===== config.mk =====
export PLATFORM = ihp-sg13g2
export DESIGN_NAME = pwm_multi
export DESIGN_NICKNAME = d
export VERILOG_FILES = /design/src/rtl/pwm_pkg.sv /design/src/rtl/pwm_timebase.sv /design/src/rtl/pwm_multi.sv
export SDC_FILE = /design/constraint.sdc
export NUM_CORES = 1
export LEC_CHECK = 0
export BUFFER_PORTS_ARGS = -buffer_cell sg13g2_buf_2
export CAP_MARGIN = 15
export CORE_MARGIN = 30
export CORE_UTILIZATION = 44
export DETAILED_ROUTE_END_ITERATION = 10
export SLEW_MARGIN = 20
export SYNTH_ARGS = -nofsm -noshare
export SYNTH_HDL_FRONTEND = slang
export SYNTH_SLANG_ARGS = --single-unit

===== constraint.sdc =====
create_clock -name clk -period 4.35 [get_ports clk]
set_input_delay 0.87 -clock clk [delete_from_list [all_inputs] [get_ports clk]]
set_output_delay 0.87 -clock clk [all_outputs]
set_load 0.01 [all_outputs]

===== src/rtl/pwm_pkg.sv =====
// Shared types and default widths for the multi-channel PWM block.
// Latency: n/a (types and constants only).
// Backpressure: n/a.
package pwm_pkg;

    localparam int PWM_NCH     = 4;
    localparam int PWM_CNT_W   = 16;
    localparam int PWM_PRESC_W = 16;

    typedef enum logic {
        PWM_UP     = 1'b0,
        PWM_UPDOWN = 1'b1
    } pwm_mode_e;

    typedef enum logic {
        DIR_UP   = 1'b0,
        DIR_DOWN = 1'b1
    } pwm_dir_e;

endpackage


===== src/rtl/pwm_timebase.sv =====
// Shared PWM time-base: prescaler clock-enable, up / up-down counter, period boundary detect.
// Latency: ctr moves one clk after the tick cycle; period_tick is high in the first cycle ctr is back at 0.
// Backpressure: none; enable=0 freezes prescaler, counter and direction exactly.
//
// Ports:
//   clk, rst           clock and synchronous active-high reset
//   enable             run / freeze
//   prescale           tick every prescale+1 cycles (live)
//   period_act         active counter top value
//   mode_act           active counting mode
//   ctr_next           value ctr takes at the next edge (lets callers register outputs aligned with ctr)
//   boundary           this cycle's tick returns the counter to 0
//   period_tick        registered boundary pulse
module pwm_timebase
    import pwm_pkg::*;
#(
    parameter int CNT_W   = PWM_CNT_W,
    parameter int PRESC_W = PWM_PRESC_W
) (
    input  logic               clk,
    input  logic               rst,
    input  logic               enable,
    input  logic [PRESC_W-1:0] prescale,
    input  logic [CNT_W-1:0]   period_act,
    input  pwm_mode_e          mode_act,
    output logic [CNT_W-1:0]   ctr_next,
    output logic               boundary,
    output logic               period_tick
);

    localparam logic [CNT_W-1:0]   CTR_ONE   = CNT_W'(1);
    localparam logic [PRESC_W-1:0] PRESC_ONE = PRESC_W'(1);

    logic [PRESC_W-1:0] presc_cnt;
    logic [CNT_W-1:0]   ctr;
    pwm_dir_e           dir;
    pwm_dir_e           dir_next;
    logic               tick;

    // >= rather than == so a live reduction of prescale cannot strand the counter above it.
    assign tick = enable && (presc_cnt >= prescale);

    always_comb begin
        ctr_next = ctr;
        dir_next = dir;
        if (tick) begin
            if (period_act == '0) begin
                ctr_next = '0;
                dir_next = DIR_UP;
            end else if (mode_act == PWM_UP) begin
                ctr_next = (ctr < period_act) ? ctr + CTR_ONE : '0;
                dir_next = DIR_UP;
            end else if (dir == DIR_UP) begin
                if (ctr < period_act) begin
                    ctr_next = ctr + CTR_ONE;
                end else begin
                    ctr_next = ctr - CTR_ONE;
                    dir_next = DIR_DOWN;
                end
            end else begin
                if (ctr > CTR_ONE) begin
                    ctr_next = ctr - CTR_ONE;
                end else begin
                    ctr_next = '0;
                    dir_next = DIR_UP;
                end
            end
        end
    end

    // Includes the 0->0 case when period_act is 0, so a fresh load always gets committed.
    assign boundary = tick && (ctr_next == '0);

    always_ff @(posedge clk) begin
        if (rst) begin
            presc_cnt   <= '0;
            ctr         <= '0;
            dir         <= DIR_UP;
            period_tick <= 1'b0;
        end else begin
            if (enable) begin
                presc_cnt <= tick ? '0 : presc_cnt + PRESC_ONE;
            end
            ctr         <= ctr_next;
            dir         <= boundary ? DIR_UP : dir_next;
            period_tick <= boundary;
        end
    end

endmodule


===== src/rtl/pwm_multi.sv =====
// Multi-channel PWM with shared time-base, per-channel compare/polarity, shadow regs committed at period boundaries.
// Latency: pwm_out is registered and aligned with the counter; polarity changes appear one clk later.
// Backpressure: none; enable=0 holds all state, load is a single-cycle strobe always accepted.
//
// Ports:
//   clk, rst     clock and synchronous active-high reset
//   enable       run / freeze
//   prescale     live prescaler value
//   load         captures period, mode, cmp into shadow registers
//   period/mode  counter top value and counting mode (shadowed)
//   cmp          per-channel compare, channel i at [i*CNT_W +: CNT_W] (shadowed)
//   polarity     per-channel output inversion (live)
//   pwm_out      registered PWM outputs
//   period_tick  one-cycle pulse in the first cycle of each period
module pwm_multi
    import pwm_pkg::*;
#(
    parameter int NCH     = PWM_NCH,
    parameter int CNT_W   = PWM_CNT_W,
    parameter int PRESC_W = PWM_PRESC_W
) (
    input  logic                 clk,
    input  logic                 rst,
    input  logic                 enable,
    input  logic [PRESC_W-1:0]   prescale,
    input  logic                 load,
    input  logic [CNT_W-1:0]     period,
    input  logic                 mode,
    input  logic [NCH*CNT_W-1:0] cmp,
    input  logic [NCH-1:0]       polarity,
    output logic [NCH-1:0]       pwm_out,
    output logic                 period_tick
);

    logic [CNT_W-1:0] period_sh;
    logic [CNT_W-1:0] period_act;
    pwm_mode_e        mode_sh;
    pwm_mode_e        mode_act;
    logic [CNT_W-1:0] ctr_next;
    logic             boundary;

    // Shadow capture uses this cycle's inputs while the commit takes the previous shadow,
    // so a load coincident with a boundary takes effect one period later.
    always_ff @(posedge clk) begin
        if (rst) begin
            period_sh  <= '0;
            period_act <= '0;
            mode_sh    <= PWM_UP;
            mode_act   <= PWM_UP;
        end else begin
            if (load) begin
                period_sh <= period;
                mode_sh   <= pwm_mode_e'(mode);
            end
            if (boundary) begin
                period_act <= period_sh;
                mode_act   <= mode_sh;
            end
        end
    end

    pwm_timebase #(
        .CNT_W   (CNT_W),
        .PRESC_W (PRESC_W)
    ) u_timebase (
        .clk         (clk),
        .rst         (rst),
        .enable      (enable),
        .prescale    (prescale),
        .period_act  (period_act),
        .mode_act    (mode_act),
        .ctr_next    (ctr_next),
        .boundary    (boundary),
        .period_tick (period_tick)
    );

    for (genvar i = 0; i < NCH; i++) begin : g_ch
        logic [CNT_W-1:0] cmp_sh;
        logic [CNT_W-1:0] cmp_act;
        logic [CNT_W-1:0] cmp_next;
        logic             pwm_q;

        assign cmp_next = boundary ? cmp_sh : cmp_act;

        // Output is computed from next-state so it lines up with ctr with no extra cycle.
        always_ff @(posedge clk) begin
            if (rst) begin
                cmp_sh  <= '0;
                cmp_act <= '0;
                pwm_q   <= 1'b0;
            end else begin
                if (load) begin
                    cmp_sh <= cmp[i*CNT_W +: CNT_W];
                end
                if (boundary) begin
                    cmp_act <= cmp_sh;
                end
                pwm_q <= polarity[i] ^ (ctr_next < cmp_next);
            end
        end

        assign pwm_out[i] = pwm_q;
    end

endmodule

Word level (Yosys, flattened, before mapping)
Cells that the tools add are included.

Reductions and logical operators: 5. Bitwise logic cells: 4. Mux-type cells: 17. $lt $le $gt $ge: 7. Add/subtract/negate cells: 3.

Operators by type and width (number): $mux W16 (12); $lt A16 B16 Y1 (5); $add A16 B1 Y16 const B (2); $logic_not A16 Y1 (2); $ge A16 B16 Y1 (1); $gt A16 B1 Y1 const B (1); $sub A16 B1 Y16 const B (1); $mux W1 (5); $xor A1 B1 Y1 (4); $logic_and A1 B1 Y1 (2); $reduce_or A2 Y1 (1).

Register bits after elaboration: 200. Word-level logic and storage cells: 56. Output and inout bits: 5.

Logic depth before layout (Yosys ltp)
Gate-level depths: netlist (run 1).

Word-level depth: 11. Mapped depth: 26. Mapped depth without buffers: 18.

Cells and area by module
Synthesis (run 1) repeated with hierarchy kept, for this count alone.

Cell total of the unflattened synthesis: 1345. Area total of the unflattened synthesis: 20828.2 um^2.

By module, submodules not included: pwm_multi (cells each 885, sequential area each 8132.1 um^2, times used 1, area each 15020.9 um^2); pwm_timebase (cells each 460, sequential area each 1665.6 um^2, times used 1, area each 5807.3 um^2).

Worst setup path after synthesis (run 1)
OpenSTA, ideal clock, no wires.

Path kind: input to register. Start point: input prescale[10]. End point: register g_ch[1].pwm_q. Stages on the path: 22. Data arrival time: 3.446 ns. Data required time: 4.228 ns. Path buffers: 4. Setup time: 0.122 ns. Setup slack: 0.782 ns. Cells stage by stage: nor2b_1 > nor4_1 > and4_1 > and3_1 > a22oi_1 > buf_1 > nor4_1 > a221oi_1 > a21o_1 > nor4_2 > and4_1 > buf_8 > nand2_2 > buf_4 > buf_8 > mux2_1 > a221oi_1 > nand3_1 > nor3_1 > nor4_1 > o21ai_1 > mux2_1.

Cells in the longest elaborated chain, start to end: 8.

Ends and longest elaborated chain: start, declared (line pwm_multi.sv:25) `input logic [PRESC_W-1:0] prescale,`; $ge A16 B16 Y1 * (line pwm_timebase.sv:41) `assign tick = enable && (presc_cnt >= prescale);`; $logic_and A1 B1 Y1 * (line pwm_timebase.sv:41); $mux W16 (line pwm_timebase.sv:46) `if (tick) begin`; $logic_not A16 Y1 (line pwm_timebase.sv:72) `assign boundary = tick && (ctr_next == '0);`; $logic_and A1 B1 Y1 (line pwm_timebase.sv:72); $mux W16; $lt A16 B16 Y1 * (line pwm_multi.sv:98) `pwm_q <= polarity[i] ^ (ctr_next < cmp_next);`; $xor A1 B1 Y1 * (line pwm_multi.sv:98); end signal, assigned (line pwm_multi.sv:98); end, declared (line pwm_multi.sv:81) `logic pwm_q;`.

Every way passes the cells marked *; elsewhere a longest branch is shown, timed or not. A chain may end at the register's enable or synchronous reset.

Worst setup path after layout (run 1)
Start point: register u_timebase.ctr[1]. End point: register g_ch[1].pwm_q.

Cells in the longest elaborated chain, start to end: 11.

Ends and longest elaborated chain: start, declared (line pwm_timebase.sv:35) `logic [CNT_W-1:0] ctr;`; start signal, assigned (line pwm_timebase.sv:84) `ctr <= ctr_next;`; $sub A16 B1 Y16 (tied with other cells) (line pwm_timebase.sv:57, pwm_timebase.sv:62); $mux W16 (on tied branches) (line pwm_timebase.sv:54, pwm_timebase.sv:61); $mux W16 (line pwm_timebase.sv:53) `end else if (dir == DIR_UP) begin`; $mux W16 (line pwm_timebase.sv:50) `end else if (mode_act == PWM_UP) begin`; $mux W16 (line pwm_timebase.sv:47) `if (period_act == '0) begin`; $mux W16 * (line pwm_timebase.sv:46); $logic_not A16 Y1 (line pwm_timebase.sv:72); $logic_and A1 B1 Y1 (line pwm_timebase.sv:72); $mux W16; $lt A16 B16 Y1 * (line pwm_multi.sv:98); $xor A1 B1 Y1 * (line pwm_multi.sv:98).

Marks and branches as above.

==> results of run 1 <==
## metal layers
| layer | up-vias | global-route usage |
|---|---|---|
| Metal5 | - | 0 |
| Metal2 | 4565 | 0.1856 |
| Metal1 | 5448 | - |
| Metal4 | 11 | 0.003208 |
| Metal3 | 252 | 0.1263 |
## state kept, by name, indices dropped and copies added (netlist names)
signal	flops
u_timebase.period_tick	1
period_act	16
mode_sh	1
g_ch.cmp_sh	64
u_timebase.ctr	16
g_ch.pwm_q	4
mode_act	1
u_timebase.presc_cnt	16
period_sh	16
u_timebase.dir	1
g_ch.cmp_act	64
## final cells by class
class,count,area [µm²]
repair buffers,231,1931
flip-flops and latches,200,9798
inverters,43,234.1
tie cells,200,1452
clock buffers,49,1504
fillers,2725,22070
multi-input cells,1043,10130
clock inverters,8,43.55
## worst min-delay path by stage
stage | slack [ps] | cells after the start | endpoint | start
2_1_floorplan | 270 | 2 | period_act[0] | period_sh[0]
3_3_place_gp | 280 | 2 | period_act[8] | period_sh[8]
3_5_place_dp | 290 | 2 | period_act[14] | period_sh[14]
4_1_cts | 300 | 2 | period_act[14] | period_sh[14]
5_1_grt | 310 | 2 | period_act[14] | period_sh[14]
6_report | 290 | 2 | period_act[14] | period_sh[14]
## worst reg2reg max path, stage by stage, from the launching register on
cell and delay [ps]:
dfrbpq_1 250, inv_1 140, a221oi_1 180, a221oi_1 100, nand2b_1 120, a221oi_1 530, buf_1 260, buf_1 160
nand3b_1 110, a21o_1 130, and3_1 140, and4_1 190, and4_1 190, nand2_2 170, buf_1 220, mux2_1 180
a221oi_1 170, nand3_1 130, nor3_1 140, nor4_1 80, o21ai_1 140, mux2_1 180
## power breakdown
part	internal, mW	switching (mW)	total [mW]
sequential	2.54	0.0198	2.56
combinational	0.0648	0.0801	0.145
clock	1.10	0.572	1.67
total	3.70	0.672	4.37
## cell usage in the layout (no fill, tap or decap), drive strengths merged
master,instances
nand3,42
nand4,14
nor2b,65
dfrbpq,200
mux2,45
inv,51
nor3,28
a221oi,23
tiehi,200
or4,5
a21oi,166
nand3b,8
xor2,15
a22oi,32
xnor2,19
and3,9
and2,17
mux4,1
or2,13
buf,280
o21ai,64
nand2b,122
nor4,18
or3,12
and4,8
nand2,196
nor2,103
a21o,18
## metrics by stage
stage	worst slack (ps)	cell area (µm²)	hold slack (ps)	total power, mW	std cells
floorplan	782.0	22610	273.4	2.658	1599
global placement	314.1	23540	285.0	2.721	1717
detailed placement	187.5	23540	286.8	2.724	1717
CTS	392.8	25090	295.0	4.400	1774
global route	55.49	25090	310.0	4.501	1774
finish	329.4	25090	292.9	4.373	1774
## cells by family after synthesis
family	synth area share
and+or+nand+nor	0.2730
AOI/OAI and AO/OA	0.1419
DFF	0.4630
buffers and inverters	0.05805
muxes	0.04039
xor gates and xnor gates	0.02332
other	0.0003430
==> results.toml, run 1 <==
[drt]
vias = 10280
viasPerCell = 5.793
drt_iter0_drc = 565
wl_metal3_um = 20760
top_layer = "Metal5"
wl_um = 46020
wl_per_cell_um = 25.94
firstDrtPassIters = 4
metal4_length_um = 1786
wl_metal2_um = 23340
drc = 0
antenna_left = 0

[worst_setup_path]
reg2reg_from = "u_timebase.ctr[1]"
cp_data_arrival_time_ps = 4280
crit_path_end = "g_ch[1].pwm_q"
crit_buf_inv = 4
cp_max_fo = 8
cpPeakStageDelay_ps = 530
crit_type = "register to register"
worst-path-stages = 21
crit_chain = "inv_1, a221oi_1, a221oi_1, nand2b_1, a221oi_1, buf_1, buf_1, nand3b_1, a21o_1, and3_1, and4_1, and4_1, nand2_2, buf_1, mux2_1, a221oi_1, nand3_1, nor3_1, nor4_1, o21ai_1, mux2_1"
crit_path_start_kind = "register"
cp.required_ps = 4610
critPathCaptureType = "register"
r2r-end = "g_ch[1].pwm_q"
crit_path_start = "u_timebase.ctr[1]"
cp_top_family = "simple AND/OR/NAND/NOR gates"
r2r_slack_ps = 330
cpMostUsedCell = "a221oi_1"
slowest_stage = "a221oi_1"
worst_r2r_path_depth = 21

[global_route]
track_usage = 0.07724
grt_pass1_wl_um = 70390
grt_max_degree = 17
grt-ovfl-total = 0
grt_antenna_before_repair = 0
grt_pass1_vias = 10540

[clock_network]
cts_num_sinks = 200
insertion_delay_ps = 380
numCtsBuffers = 49
htree_levels = 5
cts_hold_buf = 0
cts_tree = "done"
cts_setup_buffers = 0
clk_pin_slew_worst_paths_ps = 30
post_cts_resized = 0
cts-root-buf = "buf_8"
cts_buffer_depth = 3

[power_and_ir_drop]
ir_worst_vdd_v = 0.003357
p_leak_nw = 1491
p_per_area_nw_per_um2 = 174.3

[yosys]
yosysUniqueCellTypes = 36
yosys.area.top_type_share = 0.4630
syn_area_um2 = 21160
avgSynthCellArea_um2 = 15.12
synth_common_cells = "dfrbpq_1, nand2_1, a21oi_1"
synthMostInstantiatedCell = "dfrbpq_1"
yosysSeqAreaShare = 0.4630
synth-seq-cells = 200
synth_flop_cell = "dfrbpq_1"
yosys_warnings = 1
synth_area_leaders = "dfrbpq_1, a21oi_1, nand2_1, nand2b_1, mux2_1"
postSynthCellCount = 1400
synth_top_area_cell = "dfrbpq_1"

[sta]
period_share = 0.9243
min_period_ps = 4021
fin_tns_setup_ps = 0
drv_fanout = 1
max_slew_margin = 0.7510
fmax_mhz = 248.7
tightestPinTransition_ps = 624.3
clock_skew_ps = 7.501
grt_setup_unrepaired = "false"
final_max_slew_viol_count = 0
hold_viol = 0
setup_viol = 0

[floorplanning]
tap_cells = 0
initial_core_util = 0.4487
fp.dieH_um = 279.3
ioPinCount = 110
fp.dieW_um = 279.3
dieArea_um2 = 78010
row_count = 57
core_um2 = 47160

[placement]
dp_hpwl_um = 36640
port_buffers = 109
gp_congestion = 0.5098

[final_layout]
synthToLayoutAreaGrowth_pct = 18.56
insertedDiodeCount = 0
drive_above_1_share = 0.1015
final_util = 0.5320
final_nets = 1873

[run_status]
outcome = "finished with violations"
violations = "fanout limit"

[min_path]
min_path_type = "register to register"

[run]
drv_cap = 0
Note: power is estimated with default switching activity, not from simulation.
==> run 2, diff against run 1 <==
--- a/config.mk
+++ b/config.mk
@@ -10,6 +10,7 @@
 export CORE_MARGIN = 30
 export CORE_UTILIZATION = 44
 export DETAILED_ROUTE_END_ITERATION = 10
+export PLACE_DENSITY = 0.65
 export SLEW_MARGIN = 20
 export SYNTH_ARGS = -nofsm -noshare
 export SYNTH_HDL_FRONTEND = slang
==> constraint.sdc (replaced) <==
create_clock -name clk -period 3.4 [get_ports clk]
set_input_delay 0.68 -clock clk [delete_from_list [all_inputs] [get_ports clk]]
set_output_delay 0.68 -clock clk [all_outputs]
set_load 0.01 [all_outputs]
==> results.toml, run 2 (same netlist as run 1, synthesis figures left out) <==
[power_and_ir_drop]
clockPowerShare = 0.383
seq_power_share = 0.583
ir_worst_vdd_v = 0.006232
switching_share = 0.1555
p_per_area_nw_per_um2 = 210.5
p_switching_uw = 872.5
intPower_mw = 4.736
p_leak_nw = 1409
pwr-share-comb = 0.033

[global_route]
grt-ovfl-total = 0
grt_pass1_wl_um = 72920
track_usage = 0.07901
grt_pass1_vias = 11300
grt_antenna_before_repair = 0
grt_max_degree = 17

[final_layout]
drive_above_1_share = 0.1236
fin_cells = 1941
final_nets = 2040
fin_area_um2 = 26650
multi_input_area_um2 = 10210
final_util = 0.5652
final_cell_mix = "buf_1, tiehi, nand2_1, dfrbpq_1, a21oi_1"
synthToLayoutAreaGrowth_pct = 25.95
n_fill_cell = 2678
final_common_cell = "buf_1"
reg_top3 = "g_ch.cmp_act x64, g_ch.cmp_sh x64"
regArea_um2 = 9809
insertedDiodeCount = 0

[clock_network]
htree_levels = 5
cts_num_sinks = 200
cts_buffer_depth = 3
numCtsBuffers = 49
insertion_delay_ps = 380
cts_hold_buf = 0
cts-root-buf = "buf_8"
cts_tree = "done"
clk_pin_slew_worst_paths_ps = 30

[placement]
dp_hpwl_um = 37420
gp_congestion = 0.5066
post_dp_cell_area_um2 = 24770
placedCellCount = 1861
port_buffers = 109
place_ws_ps = -319.8

[run_status]
violations = "fanout limit"
outcome = "finished with violations"

[run]
drv_cap = 0

[drt]
viasPerCell = 5.630
vias = 10930
firstDrtPassIters = 5
wl_per_cell_um = 24.11
drt_iter0_drc = 534
wl_um = 46810
antenna_left = 0
drc = 0

[worst_setup_path]
cpMostUsedCell = "a221oi_1"
crit_type = "input port to register"
crit_chain = "buf_2, nor2b_1, nor3_1, a221oi_1, o21ai_1, a22oi_1, buf_8, buf_2, nor2_1, a221oi_1, a21oi_2, nor4_2, and4_1, nand2_2, buf_4, buf_8, mux2_1, a221oi_1, nand3_1, a221oi_1, nor4_2, o21ai_1, mux2_1"
cp.required_ps = 3670
crit_path_start_kind = "input port"
cpPeakStageDelay_ps = 220
critPathCaptureType = "register"
reg2reg_from = "u_timebase.ctr[9]"
worst_r2r_path_depth = 23
cp_max_fo = 8
slowest_stage = "and4_1"
r2r_slack_ps = 80
r2r-end = "g_ch[1].pwm_q"
cp_data_arrival_time_ps = 3590

[min_path]
hold_depth = 2
min_path_type = "register to register"
hold-path-endpoint = "period_act[0]"
hold_path_startpoint = "period_sh[0]"

[floorplanning]
row_count = 57
tap_cells = 0
initial_core_util = 0.4487
core_um2 = 47160
fp.dieW_um = 279.3
fp.dieH_um = 279.3
dieArea_um2 = 78010
ioPinCount = 110

[sta]
drv_fanout = 1
min_period_ps = 3328
fmax_mhz = 300.5
period_share = 0.9789
tightestPinTransition_ps = 376.6
final_max_slew_viol_count = 0
hold_viol = 0
max_slew_margin = 0.8498
grt_setup_unrepaired = "true"
clock_skew_ps = 10.16
setup_viol = 0
fin_ws_ps = 71.65
-- run 2: cell count changes in the layout (fill, tap and decap cells not counted), moves of 6 or more --
cell	delta
a21oi_2	+7
buf_1	+130
buf_2	+18
dfrbpq_2	+6
buf_8	+6
dfrbpq_1	-6
a21oi_1	-7
buf_4	+12
-- run 2: routing by layer --
layer / part of all wire / wire, µm / vias to the layer above / track usage
Metal1: - / - / 5785 / -
Metal2: 0.50 / 23590 / 4868 / 0.1874
Metal3: 0.46 / 21530 / 270 / 0.1325
Metal4: 0.036 / 1665 / 5 / 0.001493
Metal5: 0.00041 / 19 / - / 0
-- run 2: final cells by class --
type | count | area share
clock buffer | 49 | 0.05643
clock inverter | 8 | 0.001634
inverter | 43 | 0.008918
multi-input combinational | 1043 | 0.3830
sequential | 200 | 0.3680
tie | 200 | 0.05446
timing repair buffer | 398 | 0.1275
-- run 2: metrics by stage --
step	hold WS, ps	TNS (ps)	total power [mW]
final	292.0	0	5.610
after global routing	310.3	-493.5	5.769
after CTS	298.7	0	5.639
after detailed placement	285.7	-1048	3.487
after global placement	283.5	-870.2	3.483
after floorplan	273.4	0	3.400
-- run 2: worst max-delay path: cells and delay by family --
kind,cells,cell delay [ps]
mux,2,310
buf+inv,5,480
compound gates,8,1150
simple gates,8,970
-- run 2: how the worst max path moves through the flow --
stage | startpoint | cells after the start | to
floorplan | prescale[10] | 22 | g_ch[1].pwm_q
global placement | prescale[10] | 23 | g_ch[1].pwm_q
detailed placement | prescale[3] | 24 | g_ch[1].pwm_q
CTS | u_timebase.ctr[1] | 22 | g_ch[1].pwm_q
global route | u_timebase.ctr[9] | 24 | g_ch[3].pwm_q
finish | prescale[3] | 23 | g_ch[1].pwm_q
-- run 2: power groups by stage --
stage | sequential [mW] | clock, mW | combinational, mW
floorplan | 3.29 | 0 | 0.112
global placement | 3.30 | 0 | 0.182
detailed placement | 3.30 | 0 | 0.185
CTS | 3.27 | 2.18 | 0.186
global route | 3.27 | 2.28 | 0.213
finish | 3.27 | 2.15 | 0.188
-- run 2: timing repair --
item                       4_1_cts  5_1_grt
resized for setup                2       33
pin swaps                        0       24
setup buffers                    2       21
setup endpoints to repair        4        4
hold endpoints to repair         0        0
==> run 3, diff against run 2 <==
--- a/config.mk
+++ b/config.mk
@@ -5,12 +5,13 @@
 export SDC_FILE = /design/constraint.sdc
 export NUM_CORES = 1
 export LEC_CHECK = 0
+export ABC_AREA = 1
 export BUFFER_PORTS_ARGS = -buffer_cell sg13g2_buf_2
 export CAP_MARGIN = 15
 export CORE_MARGIN = 30
 export CORE_UTILIZATION = 44
 export DETAILED_ROUTE_END_ITERATION = 10
-export PLACE_DENSITY = 0.65
+export PLACE_DENSITY = 0.66
 export SLEW_MARGIN = 20
 export SYNTH_ARGS = -nofsm -noshare
 export SYNTH_HDL_FRONTEND = slang
==> results.toml, run 3 <==
[run_status]
outcome = "finished with violations"
violations = "fanout limit"

[power_and_ir_drop]
switching_share = 0.1554
p_switching_uw = 870.8
intPower_mw = 4.730
p_leak_nw = 1440
clockPowerShare = 0.381
p_per_area_nw_per_um2 = 223.2
pwr-share-comb = 0.035
seq_power_share = 0.584
ir_worst_vdd_v = 0.003471

[final_layout]
n_fill_cell = 2752
drive_above_1_share = 0.1295
final_common_cell = "nor2_1"
synthToLayoutAreaGrowth_pct = 22.43
final_cell_mix = "nor2_1, inv_1, nand2_1, tiehi, dfrbpq_1"
insertedDiodeCount = 0
reg_top3 = "g_ch.cmp_act x64, g_ch.cmp_sh x64"
final_nets = 2037

[sta]
hold_viol = 0
final_max_slew_viol_count = 0
setup_viol = 0
max_slew_margin = 0.8858
tightestPinTransition_ps = 286.3
fmax_mhz = 321.3
clock_skew_ps = 5.175
min_period_ps = 3112
drv_fanout = 1
period_share = 0.9153
fin_ws_ps = 288.1
hold_slack_ps = 295.8

[clock_network]
htree_levels = 5
cts-root-buf = "buf_8"
numCtsBuffers = 49
cts_tree = "done"
clk_pin_slew_worst_paths_ps = 30
cts_num_sinks = 200
insertion_delay_ps = 370
cts_hold_buf = 0
cts_buffer_depth = 3

[global_route]
track_usage = 0.07164
grt_antenna_before_repair = 0
grt_pass1_wl_um = 65240
grt_max_degree = 17
grt_pass1_vias = 10230
grt-ovfl-total = 0

[yosys]
postSynthCellCount = 1462
synth_common_cells = "nor2_1, nand2_1, inv_1"
synth-seq-cells = 200
syn_area_um2 = 20500
yosysUniqueCellTypes = 34
yosysSeqAreaShare = 0.4780
yosys_warnings = 1
synth_area_leaders = "dfrbpq_1, nor2_1, nand2_1, o21ai_1, a21oi_1"
yosys.area.top_type_share = 0.4780
synthMostInstantiatedCell = "nor2_1"
avgSynthCellArea_um2 = 14.02
synth_top_area_cell = "dfrbpq_1"
synth_flop_cell = "dfrbpq_1"

[drt]
antenna_left = 0
drt_iter0_drc = 360
viasPerCell = 5.256
firstDrtPassIters = 5
drc = 0
metal4_length_um = 1179
wl_metal2_um = 23250
vias = 10190
wl_um = 41950
wl_metal3_um = 17500
wl_per_cell_um = 21.64

[worst_setup_path]
cp_max_fo = 8
cp_data_arrival_time_ps = 3370
cpPeakStageDelay_ps = 160
cpMostUsedCell = "nand2_1"
r2r_slack_ps = 330
slowest_stage = "o21ai_1"
cp.required_ps = 3660
critPathCaptureType = "register"
crit_type = "input port to register"
crit_path_start_kind = "input port"

[floorplanning]
initial_core_util = 0.4414
tap_cells = 0
fp.dieW_um = 275.8
fp.dieH_um = 275.8
dieArea_um2 = 76090
core_um2 = 46440
ioPinCount = 110
row_count = 57

[min_path]
min_path_type = "register to register"

[placement]
gp_congestion = 0.5135
dp_hpwl_um = 34000
place_ws_ps = -121.5
port_buffers = 109

[run]
drv_cap = 0
==> run 3: cell types whose count changed after synthesis, sizes merged, moves of 34 or more <==
cell | previous run | this run
nand2b | 122 | 36
buf | 113 | 79
o21ai | 64 | 139
inv | 43 | 202
nor2 | 103 | 244
nor2b | 65 | 20
mux2 | 45 | 0
==> run 3: path summary, 6_finish.rpt <==
kind / endpoint / start / cells after the start
worst min register to register: g_ch[1].cmp_sh[6] / g_ch[1].cmp_sh[6] / 2
worst max register to register: g_ch[0].pwm_q / u_timebase.ctr[3] / 39
worst min-delay path: g_ch[1].cmp_sh[6] / g_ch[1].cmp_sh[6] / 2
worst max-delay path: g_ch[1].pwm_q / prescale[3] / 40
==> run 3: cell type report <==
cell class | instances | area, µm² | area share
clock buffers | 49 | 1504 | 0.05993
clock inverters | 8 | 43.55 | 0.001735
inverters | 202 | 1103 | 0.04396
multi-input cells | 980 | 8607 | 0.3430
flip-flops and latches | 200 | 9803 | 0.3906
tie cells | 200 | 1452 | 0.05784
repair buffers | 299 | 2584 | 0.1029
==> run 3: per-stage QoR <==
step           TNS [ps]  std cells  instance area (µm²)  total power, mW  utilization
5_1_grt          -79.44       1938                25100            5.759       0.5405
3_5_place_dp     -390.1       1862                23370            3.497       0.5033
4_1_cts               0       1919                24920            5.634       0.5366
3_3_place_gp     -26.77       1862                23370            3.492       0.5033
6_report              0       1938                25100            5.602       0.5405
2_1_floorplan         0       1661                21940            3.407            -
==> run 3: cell families (layout without fill, tap and decap cells) <==
family                    count (synthesis)  count (layout)  synth area share
DFF                                     200             200            0.4780
other                                     1             200         0.0003541
AOI/OAI and AO/OA                       330             330            0.1536
xor gates and xnor gates                 21              21           0.01487
buffers and inverters                   281             558            0.1034
and+or+nand+nor                         629             629            0.2498
==> run 3: critical path: cells and delay by family <==
kind	cells	cell delay [ps]
AOI/OAI and AO/OA	1	160
buffers and inverters	6	550
and+or+nand+nor	33	1990
==> run 3: layer usage <==
metal,part of all wire,track usage,vias to the layer above
Metal3,0.42,0.1097,213
Metal2,0.55,0.1839,4396
Metal1,-,-,5575
Metal4,0.028,0.0007303,2
Metal5,0.00026,0,-
==> run 3: power groups by stage <==
stage	combinational (mW)	sequential, mW	clock, mW
3_5_place_dp	0.194	3.30	0
4_1_cts	0.195	3.27	2.16
3_3_place_gp	0.190	3.30	0
5_1_grt	0.225	3.28	2.26
6_report	0.196	3.27	2.13
2_1_floorplan	0.111	3.30	0
==> run 3: repair_timing <==
action | 4_1_cts | 5_1_grt
gates resized for setup | 0 | 12
endpoints found under the hold margin | 0 | 0
setup buffers | 0 | 19
setup endpoints to repair | 0 | 4
